===== src/rtl/scanline_audio_synth_if.sv =====
// Bundles the scanline synth timing ticks, note-table write port and audio outputs.
// Latency: none, wires only.
// Backpressure: none; ticks and cfg writes are single-clk strobes, always accepted.
interface scanline_audio_synth_if #(
  parameter int NUM_VOICES = 3,
  parameter int DIV_W      = 9,
  parameter int ENV_W      = 5,
  parameter int STEPS      = 8
);
  localparam int VW = (NUM_VOICES > 1) ? $clog2(NUM_VOICES) : 1;
  localparam int SW = (STEPS > 1) ? $clog2(STEPS) : 1;
  localparam int LW = ENV_W + $clog2(NUM_VOICES + 2);

  logic          line_tick;
  logic          frame_tick;
  logic          cfg_we;
  logic [VW-1:0] cfg_voice;
  logic [SW-1:0] cfg_step;
  logic [DIV_W-1:0] cfg_div;
  logic [SW-1:0] step;
  logic [LW-1:0] level;
  logic          audio;

  modport master (
    output line_tick, frame_tick, cfg_we, cfg_voice, cfg_step, cfg_div,
    input  step, level, audio
  );

  modport slave (
    input  line_tick, frame_tick, cfg_we, cfg_voice, cfg_step, cfg_div,
    output step, level, audio
  );
endinterface


===== src/rtl/scanline_audio_synth.sv =====
// Multi-voice square-wave synth + step sequencer, mixed level emitted as per-line PWM on audio.
// Latency: level lags one line_tick; audio follows pwm_cnt by 1 clk (pulse starts 1 clk after line_tick).
// Backpressure: none; optional noise voice enabled by defining SCANLINE_SYNTH_NOISE_EN.
module scanline_audio_synth #(
  parameter int NUM_VOICES      = 3,
  parameter int DIV_W           = 9,
  parameter int ENV_W           = 5,
  parameter int STEPS           = 8,
  parameter int FRAMES_PER_STEP = 32,
  parameter int LFSR_W          = 16
) (
  input logic clk,
  input logic rst_n,
  scanline_audio_synth_if.slave bus
);
  localparam int SW = (STEPS > 1) ? $clog2(STEPS) : 1;
  localparam int LW = ENV_W + $clog2(NUM_VOICES + 2);
  localparam int FW = (FRAMES_PER_STEP > 1) ? $clog2(FRAMES_PER_STEP) : 1;
  localparam logic [ENV_W-1:0] ENV_MAX = '1;
  localparam logic [FW-1:0] FRAME_LAST = FW'(FRAMES_PER_STEP - 1);

  // The step counter wraps by natural overflow, and the LFSR taps need a few bits.
  if (LFSR_W < 6 || (STEPS & (STEPS - 1)) != 0) begin : g_bad_cfg
    $error("scanline_audio_synth: STEPS must be a power of 2 and LFSR_W >= 6");
  end

  logic [DIV_W-1:0] note_tab [NUM_VOICES][STEPS];
  logic [FW-1:0]    frame_cnt;
  logic [SW-1:0]    cur_step;
  logic [DIV_W-1:0] cnt      [NUM_VOICES];
  logic             phase    [NUM_VOICES];
  logic [ENV_W-1:0] env      [NUM_VOICES];
  logic [DIV_W-1:0] div_cur  [NUM_VOICES];
  logic [LW-1:0]    mix;
  logic [LW-1:0]    mix_level;
  logic [LW-1:0]    pwm_cnt;
  logic             audio_bit;
  logic             trig;

`ifdef SCANLINE_SYNTH_NOISE_EN
  logic [LFSR_W-1:0] lfsr;
  logic [ENV_W-1:0]  noise_env;
  // x^16+x^14+x^13+x^11 is maximal-length for the default 16-bit width.
  wire               lfsr_fb = lfsr[LFSR_W-1] ^ lfsr[LFSR_W-3] ^ lfsr[LFSR_W-4] ^ lfsr[LFSR_W-6];
`endif

  assign bus.step  = cur_step;
  assign bus.level = mix_level;
  assign bus.audio = audio_bit;

  // Trigger strobe, current-step note lookup and mix of pre-update voice state.
  always_comb begin
    trig    = bus.frame_tick && (frame_cnt == '0);
    mix     = '0;
    div_cur = '{default: '0};
    for (int v = 0; v < NUM_VOICES; v++) begin
      div_cur[v] = note_tab[v][cur_step];
      if (phase[v]) mix = mix + LW'(env[v]);
    end
`ifdef SCANLINE_SYNTH_NOISE_EN
    if (lfsr[0]) mix = mix + LW'(noise_env);
`endif
  end

  // Note table: one write per clk; out-of-range voices are dropped.
  always_ff @(posedge clk) begin
    if (!rst_n) begin
      for (int v = 0; v < NUM_VOICES; v++)
        for (int s = 0; s < STEPS; s++)
          note_tab[v][s] <= '0;
    end else if (bus.cfg_we && (int'(bus.cfg_voice) < NUM_VOICES)) begin
      note_tab[bus.cfg_voice][bus.cfg_step] <= bus.cfg_div;
    end
  end

  // Sequencer: frames per step, step advances on the frame counter wrap.
  always_ff @(posedge clk) begin
    if (!rst_n) begin
      frame_cnt <= '0;
      cur_step  <= '0;
    end else if (bus.frame_tick) begin
      if (frame_cnt == FRAME_LAST) begin
        frame_cnt <= '0;
        cur_step  <= cur_step + SW'(1);
      end else begin
        frame_cnt <= frame_cnt + FW'(1);
      end
    end
  end

  // Per-voice oscillator and envelope; trigger assignments come last so they win.
  always_ff @(posedge clk) begin
    if (!rst_n) begin
      for (int v = 0; v < NUM_VOICES; v++) begin
        cnt[v]   <= '0;
        phase[v] <= 1'b0;
        env[v]   <= '0;
      end
    end else begin
      for (int v = 0; v < NUM_VOICES; v++) begin
        if (bus.line_tick) begin
          if (div_cur[v] == '0) begin
            cnt[v]   <= '0;
            phase[v] <= 1'b0;
          end else if (cnt[v] >= div_cur[v]) begin
            cnt[v]   <= '0;
            phase[v] <= ~phase[v];
          end else begin
            cnt[v] <= cnt[v] + DIV_W'(1);
          end
        end
        if (bus.frame_tick) begin
          if (trig && (div_cur[v] != '0)) begin
            env[v]   <= ENV_MAX;
            cnt[v]   <= '0;
            phase[v] <= 1'b0;
          end else if (trig) begin
            env[v] <= '0;
          end else if (env[v] != '0) begin
            env[v] <= env[v] - ENV_W'(1);
          end
        end
      end
    end
  end

`ifdef SCANLINE_SYNTH_NOISE_EN
  // Noise voice: LFSR steps per line, retriggers on odd steps, decays by 2 per frame.
  always_ff @(posedge clk) begin
    if (!rst_n) begin
      lfsr      <= LFSR_W'(1);
      noise_env <= '0;
    end else begin
      if (bus.line_tick) lfsr <= {lfsr[LFSR_W-2:0], lfsr_fb};
      if (bus.frame_tick) begin
        if (trig && cur_step[0])           noise_env <= ENV_MAX;
        else if (noise_env > ENV_W'(1))    noise_env <= noise_env - ENV_W'(2);
        else                               noise_env <= '0;
      end
    end
  end
`endif

  // Level latch and PWM: counter restarts each line and saturates, audio high while below level.
  always_ff @(posedge clk) begin
    if (!rst_n) begin
      mix_level <= '0;
      pwm_cnt   <= '0;
      audio_bit <= 1'b0;
    end else begin
      if (bus.line_tick) begin
        mix_level <= mix;
        pwm_cnt   <= '0;
      end else if (pwm_cnt != '1) begin
        pwm_cnt <= pwm_cnt + LW'(1);
      end
      audio_bit <= (pwm_cnt < mix_level);
    end
  end
endmodule

===== src/flat_wrapper.sv =====
// flat-port wrapper written by rule: the top's interface ports become plain ports
module scanline_audio_synth_flat 
#(
  parameter int NUM_VOICES      = 3,
  parameter int DIV_W           = 9,
  parameter int ENV_W           = 5,
  parameter int STEPS           = 8,
  parameter int FRAMES_PER_STEP = 32,
  parameter int LFSR_W          = 16
)
  (clk, rst_n, bus_line_tick, bus_frame_tick, bus_cfg_we, bus_cfg_voice, bus_cfg_step, bus_cfg_div, bus_step, bus_level, bus_audio);
  scanline_audio_synth_if #(.NUM_VOICES(NUM_VOICES), .DIV_W(DIV_W), .ENV_W(ENV_W), .STEPS(STEPS)) bus_i ();
  input logic clk;
  input logic rst_n;
  input wire logic [$bits(bus_i.line_tick)-1:0] bus_line_tick;
  input wire logic [$bits(bus_i.frame_tick)-1:0] bus_frame_tick;
  input wire logic [$bits(bus_i.cfg_we)-1:0] bus_cfg_we;
  input wire logic [$bits(bus_i.cfg_voice)-1:0] bus_cfg_voice;
  input wire logic [$bits(bus_i.cfg_step)-1:0] bus_cfg_step;
  input wire logic [$bits(bus_i.cfg_div)-1:0] bus_cfg_div;
  output wire logic [$bits(bus_i.step)-1:0] bus_step;
  output wire logic [$bits(bus_i.level)-1:0] bus_level;
  output wire logic [$bits(bus_i.audio)-1:0] bus_audio;
  assign bus_i.line_tick = bus_line_tick;
  assign bus_i.frame_tick = bus_frame_tick;
  assign bus_i.cfg_we = bus_cfg_we;
  assign bus_i.cfg_voice = bus_cfg_voice;
  assign bus_i.cfg_step = bus_cfg_step;
  assign bus_i.cfg_div = bus_cfg_div;
  assign bus_step = bus_i.step;
  assign bus_level = bus_i.level;
  assign bus_audio = bus_i.audio;
  scanline_audio_synth #(.NUM_VOICES(NUM_VOICES), .DIV_W(DIV_W), .ENV_W(ENV_W), .STEPS(STEPS), .FRAMES_PER_STEP(FRAMES_PER_STEP), .LFSR_W(LFSR_W)) u_core (.clk(clk), .rst_n(rst_n), .bus(bus_i));
endmodule

===== config.mk =====
export PLATFORM = asap7
export DESIGN_NAME = scanline_audio_synth_flat
export DESIGN_NICKNAME = d
export VERILOG_FILES = /design/src/rtl/scanline_audio_synth_if.sv /design/src/rtl/scanline_audio_synth.sv /design/src/flat_wrapper.sv
export SDC_FILE = /design/constraint.sdc
export NUM_CORES = 1
export LEC_CHECK = 0
export ABC_AREA = 1
export BUFFER_PORTS_ARGS = -buffer_cell BUFx2_ASAP7_75t_R
export CAP_MARGIN = 20
export CORE_UTILIZATION = 40
export CORNER = TC
export CTS_CLUSTER_SIZE = 24
export DETAILED_ROUTE_END_ITERATION = 7
export GPL_TIMING_DRIVEN = 0
export SLEW_MARGIN = 10
export SYNTH_ARGS = -nofsm -noshare
export SYNTH_HDL_FRONTEND = slang
export SYNTH_SLANG_ARGS = --single-unit

===== constraint.sdc =====
# times in ps, capacitances in fF
create_clock -name clk -period 1040 [get_ports clk]
set_input_delay 0 -clock clk [delete_from_list [all_inputs] [get_ports clk]]
set_output_delay 0 -clock clk [all_outputs]
set_load 10 [all_outputs]

==> results of run 1 <==
## sequential cells by signal (all words and copies together), names as in the netlist
register          count
u_core.bus.level      7
u_core.frame_cnt      5
u_core.note_tab     216
u_core.bus.step       3
u_core.phase          3
u_core.env           15
u_core.bus.audio      1
u_core.pwm_cnt        8
u_core.cnt           27
## kinds of logic (layout without fill, tap and decap cells)
group                    after synthesis  after routing  synth area share (%)
XOR/XNOR                              30             30                  2.05
AO/OA/AOI/OAI                        569            569                  26.8
other                                  1              1                0.0185
adder cells (fa/ha/maj)                9              9                 0.715
flip-flops                           285            285                  35.1
AND/OR/NAND/NOR                      637            637                  25.4
buffers and inverters                422            537                  9.89
## routing by layer
metal	vias to the layer above	share of wire (%)	routed length, microns	GRT usage, %
M7	-	0	0	0
M6	0	0	0	0
M5	0	1.5	96	1.17
M4	76	9.7	607	2.44
M3	987	50	3100	22.3
M2	9826	39	2450	25.4
M1	6640	-	-	-
## per-stage QoR
step                total power, mW  util (%)  cells  hold slack [ps]
global placement              0.430      41.8   2159             34.8
detailed placement            0.431      41.8   2159             35.7
finish                        0.682      43.8   2246            0.172
global route                  0.695      43.8   2246             2.38
CTS                           0.683      43.8   2246            0.555
floorplan                     0.417         -   1953             10.4
## worst max-delay path by stage
stage | endpoint | start
finish | u_core.bus.level[4] | u_core.phase[0]
global route | u_core.bus.level[4] | u_core.phase[0]
CTS | u_core.bus.level[4] | u_core.phase[0]
detailed placement | u_core.bus.level[4] | u_core.phase[0]
global placement | u_core.bus.level[4] | u_core.phase[0]
floorplan | u_core.bus.level[4] | u_core.phase[0]
## cell type report
class                   instances  share of cell area, %
well taps                     178                   2.03
inverters                     330                   5.70
tie cells                       1                 0.0171
multi-input cells            1245                   50.9
repair buffers                 86                   2.46
clock inverters                 3                  0.274
clock buffers                  26                   2.58
plain buffers                  92                   3.45
flip-flops and latches        285                   32.6
## repair_timing
action | in CTS | in global routing
resized for setup | 0 | 0
endpoints found under the hold margin | 218 | 0
hold buffers | 58 | 0
## report_power, final
part	internal [mW]	switching [mW]
clock network	0.135	0.123
logic	0.0276	0.0474
registers	0.340	0.00825
## Yosys cell counts, types with 4 or more instances
master    instances  area share [%]
XOR2x2           25             1.7
NAND2x2           7            0.43
OAI21x1         130             6.4
NOR2x2            8            0.49
FAx1              7            0.60
BUFx3            10            0.37
OR2x2             5            0.18
AOI22x1           8            0.49
AND2x2           61             2.3
AO32x1          158             7.8
AOI21x1         104             5.1
AOI211x1          4            0.30
OA21x2           61             2.6
AO22x1            6            0.33
NAND2x1         229             8.5
BUFx2            59             1.8
BUFx12f           4            0.44
NOR3x1            5            0.34
DFFHQNx1        285              35
OR3x1            10            0.37
OAI22x1           4            0.25
NOR2x1          241             8.9
BUFx6f           13            0.80
INVx1           324             6.0
NAND3x1          37             2.5
INVx2             5            0.12
AND3x1           26            0.96
AO21x1           92             3.4
## worst reg2reg max path: stages, from the launching register on
cell	delay [ps]
DFFHQNx1	71
INVx1	33
NAND2x1	23
FAx1	28
INVx1	18
FAx1	31
FAx1	67
NOR2x1	16
AO21x1	32
FAx1	34
FAx1	51
OR2x2	26
AO32x1	23
==> out/results.txt, run 1 <==
max-cap viol count - 0
Worst EP arrival - 542 ps
Synth Instances - 1,953
Worst setup SP type - register
slowest CP cell - DFFHQNx1
largest net degree at the start of global routing - 23
Crit path max-delay family - adder cells
Min-Delay Path Class - in -> reg
r2r setup slk - 574 ps
Die ar. - 693 sq um
commonest non-fill, non-tap cell in the layout - INVx1
WP depth - 12
DRC errors left - 0
Core Area - 583 sq um
CTS tree - built
setup TNS - 0 ps
RR Endpoint - u_core.bus.level[4]
die width - 26.3 microns
Final min period - 466 ps
Hold Crit Start - bus_line_tick
storage element area - 83.1 sq um
vias post-DR - 17,500
initial core utilization - 40.6%
first-pass GRT wire length - 9.08 mm
leak pwr - 248 nW
Fmax - 2150 MHz
Crit. End Element - register
Clock Tree Root - BUFx8
H-tree levels - 1
multi-input logic area - 130 sq um
status - finished, final reports clean
crit-path max FO - 5
Final nets - 2,085
average routed wire per standard cell - 2.78 microns
Final Hold Viols - 0
synthesized area - 237 sq um
Reg clk slew, reported paths - 18 ps
largest buffer count on any clock path - 3
initial drt markers - 327
Die H - 26.3 microns
layout cell share with drive strength beyond 1 - 18.9%
number of global-route vias before repair - 15,200
cell area after layout - 255 sq um
WS Path Type - reg -> reg
I/O Pins - 31
Post-DP HPWL - 4.58 mm
RSZ-0062 raised after global routing - no
gr usage total - 10.6%
worst r2r src - u_core.phase[0]
Slowest Stage Delay on Critical Path - 71 ps
crit path cell chain - INVx1, NAND2x1, FAx1, INVx1, FAx1, FAx1, NOR2x1, AO21x1, FAx1, FAx1, OR2x2, AO32x1
via-per-instance ratio - 7.80
latest clock arrival within the worst-skew pair - 97 ps
WHS Path Cells - 6
Setup-failing EPs final - 0
dpl ws - 569 ps
diodes inserted - 0
syn nets - 1,979
most frequent CP cell - FAx1
PD cells - 2670 nW/um^2
ys flop type - DFFHQNx1
DRT Pass-1 Iters - 5
clock sink count - 285
total wire length - 6.25 mm
Post-DRT Antenna Nets - 0
crit share post-route - 44.8%
Critical path buffers and inverters - 2
Yosys warnings - 1
post-synth cell types - 42
placed cell area - 244 sq um
Fill cells - 2,943
input/output buffers - 28
Final WS setup - 574 ps
hold endpoint - u_core.cnt[2][6]
cts bufs inserted - 18
Final Wtd Congestion - 0.607
Synth async-reset ratio - 0%
Worst Skew - 15.6 ps
Layout Area Growth over Synthesis - 7.93%
Rel. slew slack - 58.6%
Worst R2R Path Depth - 12
synthesized area per cell - 0.121 sq um
Pins Over Slew Limit - 0
Slew @ Worst Pin - 133 ps
Core Rows - 89
Setup Fix Bufs, Post-CTS - 0
post-synthesis sequential area ratio - 35.1%
Worst Path Required - 1116 ps
most frequent cells in the layout - INVx1 (324), DFFHQNx1 (285), NOR2x1 (241), NAND2x1 (229), AO32x1 (158)
total gr overflow - 0
#FFs+latches synth - 285
worst IR drop on VDD - 1.16 mV
Note: power is estimated with default switching activity, not from simulation.
==> run 2, diff against run 1 <==
==> constraint.sdc (replaced) <==
# times in ps, capacitances in fF
create_clock -name clk -period 400 [get_ports clk]
set_input_delay 0 -clock clk [delete_from_list [all_inputs] [get_ports clk]]
set_output_delay 0 -clock clk [all_outputs]
set_load 10 [all_outputs]
==> out/results.txt, run 2 (synthesis gave the netlist of run 1 again) <==
gr usage total - 10.7%
Largest Register - u_core.note_tab
Worst setup SP type - register
Slew @ Worst Pin - 131 ps
die width - 26.3 microns
H-tree levels - 1
status - finished with violations
Rel. slew slack - 58.9%
Final Wtd Congestion - 0.612
via-per-instance ratio - 7.74
largest buffer count on any clock path - 3
Min-Delay Path Class - in -> reg
Die ar. - 693 sq um
WS Path Type - reg -> reg
cts bufs inserted - 18
DRC errors left - 0
most frequent CP cell - FAx1
Critical path buffers and inverters - 1
slowest CP cell - DFFHQNx2
Final Hold Viols - 0
input/output buffers - 28
Int Pwr - 1.33 mW
WHS - 7.05 ps
Hold Crit Start - rst_n
average routed wire per standard cell - 2.78 microns
Worst Path Required - 484 ps
Die H - 26.3 microns
failing checks - setup timing
Final WS setup - -33.1 ps
crit share post-route - 108%
CP Launch Point - u_core.phase[0]
Reg clk slew, reported paths - 16 ps
clock share of power - 38.8%
worst r2r src - u_core.phase[0]
crit-path max FO - 3
RSZ-0062 raised after global routing - yes
DRT Pass-1 Iters - 4
most frequent cells in the layout - INVx1 (322), DFFHQNx1 (283), NOR2x1 (233), NAND2x1 (222), AO32x1 (158)
Sw Share - 26.5%
Worst EP arrival - 517 ps
initial drt markers - 330
max-cap viol count - 0
CTS tree - built
total gr overflow - 0
setup TNS - -207 ps
total net switching power - 0.480 mW
Final min period - 433 ps
Final nets - 2,141
Logic pwr share - 11.2%
I/O Pins - 31
Crit. End Element - register
layout cell share with drive strength beyond 1 - 22.3%
Slowest Stage Delay on Critical Path - 65 ps
clock sink count - 285
Crit path max-delay family - adder cells
Core Rows - 89
Pins Over Slew Limit - 0
Clock Tree Root - BUFx8
Layout Utilization - 45.4%
vias post-DR - 17,800
largest net degree at the start of global routing - 25
commonest non-fill, non-tap cell in the layout - INVx1
Layout Area Growth over Synthesis - 11.9%
latest clock arrival within the worst-skew pair - 96 ps
worst IR drop on VDD - 4.41 mV
Worst Skew - 14.0 ps
PD cells - 6830 nW/um^2
total wire length - 6.41 mm
Core Area - 583 sq um
max reg flops - 216
Fill cells - 2,912
Post-DRT Antenna Nets - 0
leak pwr - 270 nW
crit path cell chain - NOR2x1, NAND2x1, FAx1, NOR2x1, AO21x2, FAx1, INVx1, FAx1, FAx1, FAx1, OR2x2, AO32x1
initial core utilization - 40.6%
first-pass GRT wire length - 9.13 mm
Post-DP HPWL - 4.60 mm
number of global-route vias before repair - 15,500
Fmax - 2310 MHz
diodes inserted - 0
biggest regs - u_core.note_tab x216, u_core.cnt x27, u_core.env x15
Setup-failing EPs final - 25
part of the power in registers - 50.0%
==> run 2: changes by cell type in the layout (fill, tap and decap cells not counted), sizes merged <==
| cell | delta |
|---|---|
| INV | +3 |
| NAND2 | +1 |
| BUF | +55 |
==> run 2: repair_timing <==
item / 4_1_cts / 5_1_grt
hold endpoints to repair: 218 / 0
setup buffers: 15 / 34
gates resized for setup: 15 / 63
cloned: 0 / 7
pin swaps: 15 / 53
setup endpoints to repair: 44 / 39
hold buffers: 58 / 0
==> run 2: path summary, 6_finish.rpt <==
check	endpoint	slack [ps]	depth (start not counted)
min	u_core.frame_cnt[4]	7	5
max reg2reg	u_core.bus.level[4]	-33	12
max	u_core.bus.level[4]	-33	12
min reg2reg	u_core.pwm_cnt[6]	57	1
==> run 2: routing by layer <==
| layer | routed length [microns] | vias up | global-route usage [%] |
|---|---|---|---|
| M1 | - | 6753 | - |
| M2 | 2470 | 10000 | 25.3 |
| M3 | 3230 | 1004 | 22.6 |
| M4 | 617 | 79 | 2.43 |
| M5 | 97 | 0 | 1.15 |
| M6 | 0 | 0 | 0 |
| M7 | 0 | - | 0 |
==> run 2: per-stage QoR <==
stage	power, mW	instance area [sq um]	std cells	setup WS (ps)
after floorplan	1.08	237	1953	-34.9
after global placement	1.12	244	2159	-53.3
after detailed placement	1.12	244	2159	-54.1
after CTS	1.81	258	2264	-33.0
after global routing	1.84	265	2305	-52.2
final	1.81	265	2305	-33.1
==> run 2: final cells by class <==
type	instances	area, sq um	area share (%)
Multi-Input combinational cell	1246	131	49.7
Sequential cell	285	83.1	31.4
Inverter	330	14.7	5.54
Timing Repair Buffer	141	12.1	4.59
Buffer	92	10.2	3.84
Clock buffer	26	6.81	2.57
Tap cell	178	5.19	1.96
Clock inverter	6	1.05	0.397
Tie cell	1	0.0437	0.0165
==> run 2: worst register-to-register path: cells and delay by family, from the launching register on <==
kind,cells,stage delay [ps]
fa+ha+maj,5,196
flops,1,65
buf+inv,1,20
simple gates,4,83
compound gates,2,62
==> run 2: power by group through the flow <==
stage / Combinational (mW) / Sequential, mW / Clock [mW]
5_1_grt: 0.211 / 0.905 / 0.726
2_1_floorplan: 0.153 / 0.932 / 0
3_5_place_dp: 0.186 / 0.934 / 0
4_1_cts: 0.199 / 0.906 / 0.703
3_3_place_gp: 0.185 / 0.934 / 0
6_report: 0.202 / 0.905 / 0.702
==> run 3, diff against run 2 <==
--- a/config.mk
+++ b/config.mk
@@ -13,6 +13,7 @@
 export CTS_CLUSTER_SIZE = 24
 export DETAILED_ROUTE_END_ITERATION = 7
 export GPL_TIMING_DRIVEN = 0
+export MAX_ROUTING_LAYER = M5
 export SLEW_MARGIN = 10
 export SYNTH_ARGS = -nofsm -noshare
 export SYNTH_HDL_FRONTEND = slang
==> out/results.txt, run 3 (synthesis gave the netlist of run 1 again) <==
status - finished with violations
failing checks - setup timing
Core Rows - 89
crit-path max FO - 3
vias post-DR - 17,800
die width - 26.3 microns
post-placement cell count - 2,159
Largest Register - u_core.note_tab
dpl ws - -54.2 ps
I/O Pins - 31
Final min period - 433 ps
WS Path Type - reg -> reg
Layout Utilization - 45.8%
Critical path buffers and inverters - 1
max reg flops - 216
commonest non-fill, non-tap cell in the layout - INVx1
Core Area - 583 sq um
biggest regs - u_core.note_tab x216, u_core.cnt x27, u_core.env x15
DRT Pass-1 Iters - 4
initial drt markers - 403
worst IR drop on VDD - 4.37 mV
diodes inserted - 0
Rel. slew slack - 59.5%
routed length on M3 - 3.21 mm
Final Wtd Congestion - 0.689
most frequent cells in the layout - INVx1 (322), DFFHQNx1 (283), NOR2x1 (235), NAND2x1 (215), AO32x1 (158)
largest net degree at the start of global routing - 25
total net switching power - 0.480 mW
PD cells - 6780 nW/um^2
average routed wire per standard cell - 2.77 microns
most frequent CP cell - FAx1
Final WS setup - -33.3 ps
Min-Delay Path Class - in -> reg
crit share post-route - 108%
total gr overflow - 0
clock sink count - 285
H-tree levels - 1
part of the power in registers - 50.0%
gr usage total - 13.9%
crit path cell chain - NOR2x1, NAND2x1, FAx1, INVx1, FAx1, FAx1, NOR2x1, AO21x1, FAx1, FAx1, OR2x2, AO32x1
latest clock arrival within the worst-skew pair - 96 ps
DR WL M4 - 613 microns
Post-DRT Antenna Nets - 0
Final Hold Viols - 0
Logic pwr share - 11.2%
Slowest Stage Delay on Critical Path - 69 ps
Sw Share - 26.5%
Reg clk slew, reported paths - 16 ps
Fill cells - 2,912
total wire length - 6.41 mm
input/output buffers - 28
setup TNS - -245 ps
Die H - 26.3 microns
largest buffer count on any clock path - 3
Worst setup SP type - register
DRC errors left - 0
RSZ-0062 raised after global routing - yes
Worst Skew - 13.9 ps
initial core utilization - 40.6%
M2 wire length - 2.48 mm
Worst EP arrival - 510 ps
max-cap viol count - 0
multi-input logic area - 132 sq um
Final nets - 2,152
Worst Path Required - 477 ps
Die ar. - 693 sq um
Layout Area Growth over Synthesis - 12.7%
storage element area - 83.1 sq um
Clock Tree Root - BUFx8
Int Pwr - 1.33 mW
clock share of power - 38.8%
Tot Pwr - 1.81 mW
Fmax - 2310 MHz
Top Metal Used - M5
leak pwr - 275 nW
CTS tree - built
Crit. End Element - register
via-per-instance ratio - 7.67
cts bufs inserted - 18
layout cell share with drive strength beyond 1 - 22.9%
number of global-route vias before repair - 15,400
Post-DP HPWL - 4.60 mm
Setup-failing EPs final - 22
Slew @ Worst Pin - 130 ps
Final Non-Filler Cells - 2,316
Pins Over Slew Limit - 0
Crit path max-delay family - adder cells
slowest CP cell - DFFHQNx2
first-pass GRT wire length - 9.14 mm
==> run 3: timing repair <==
item | 4_1_cts | 5_1_grt
setup endpoints to repair | 44 | 39
cloned | 0 | 7
pin swaps | 15 | 68
hold endpoints to repair | 218 | 0
resized for setup | 15 | 83
hold buffers | 58 | 0
setup buffers | 15 | 45
==> run 3: stage by stage <==
stage,hold WS [ps],instance area (sq um)
3_5_place_dp,35.8,244
2_1_floorplan,10.4,237
4_1_cts,3.13,258
5_1_grt,5.90,267
3_3_place_gp,35.1,244
6_report,6.19,267
==> run 3: path summary, 6_finish.rpt <==
path                          start                  end  slack [ps]  cells after the start
setup / recovery    u_core.phase[0]  u_core.bus.level[4]         -33                     12
hold / removal                rst_n  u_core.frame_cnt[3]           6                      5
setup reg to reg    u_core.phase[0]  u_core.bus.level[4]         -33                     12
hold reg to reg   u_core.pwm_cnt[7]    u_core.pwm_cnt[6]          57                      1
==> run 3: final cells by class <==
type	instances	area share, %
multi-input cells	1246	49.4
clock inverters	6	0.394
inverters	330	5.50
repair buffers	152	5.09
plain buffers	92	3.87
well taps	178	1.95
clock buffers	26	2.55
flip-flops and latches	285	31.2
tie cells	1	0.0164
==> run 3: worst reg2reg max path: cells and delay by family, from the launching register on <==
family	cells	stage delay, ps
adders and majority gates	5	203
buffers and inverters	1	18
DFF	1	69
AOI/OAI and AO/OA	2	54
and+or+nand+nor	4	76
==> run 3: metal layers <==
| metal | vias up | track usage, % |
|---|---|---|
| M7 | - | - |
| M6 | 0 | - |
| M5 | 0 | 1.07 |
| M4 | 75 | 2.33 |
| M3 | 965 | 22.7 |
| M2 | 9947 | 25.3 |
| M1 | 6774 | - |
==> run 3: power groups by stage <==
stage                     registers (mW)  clock network (mW)  logic, mW
after CTS                          0.906               0.703      0.199
after floorplan                    0.932                   0      0.153
after global routing               0.905               0.726      0.211
final                              0.905               0.701      0.202
after global placement             0.934                   0      0.185
after detailed placement           0.934                   0      0.186
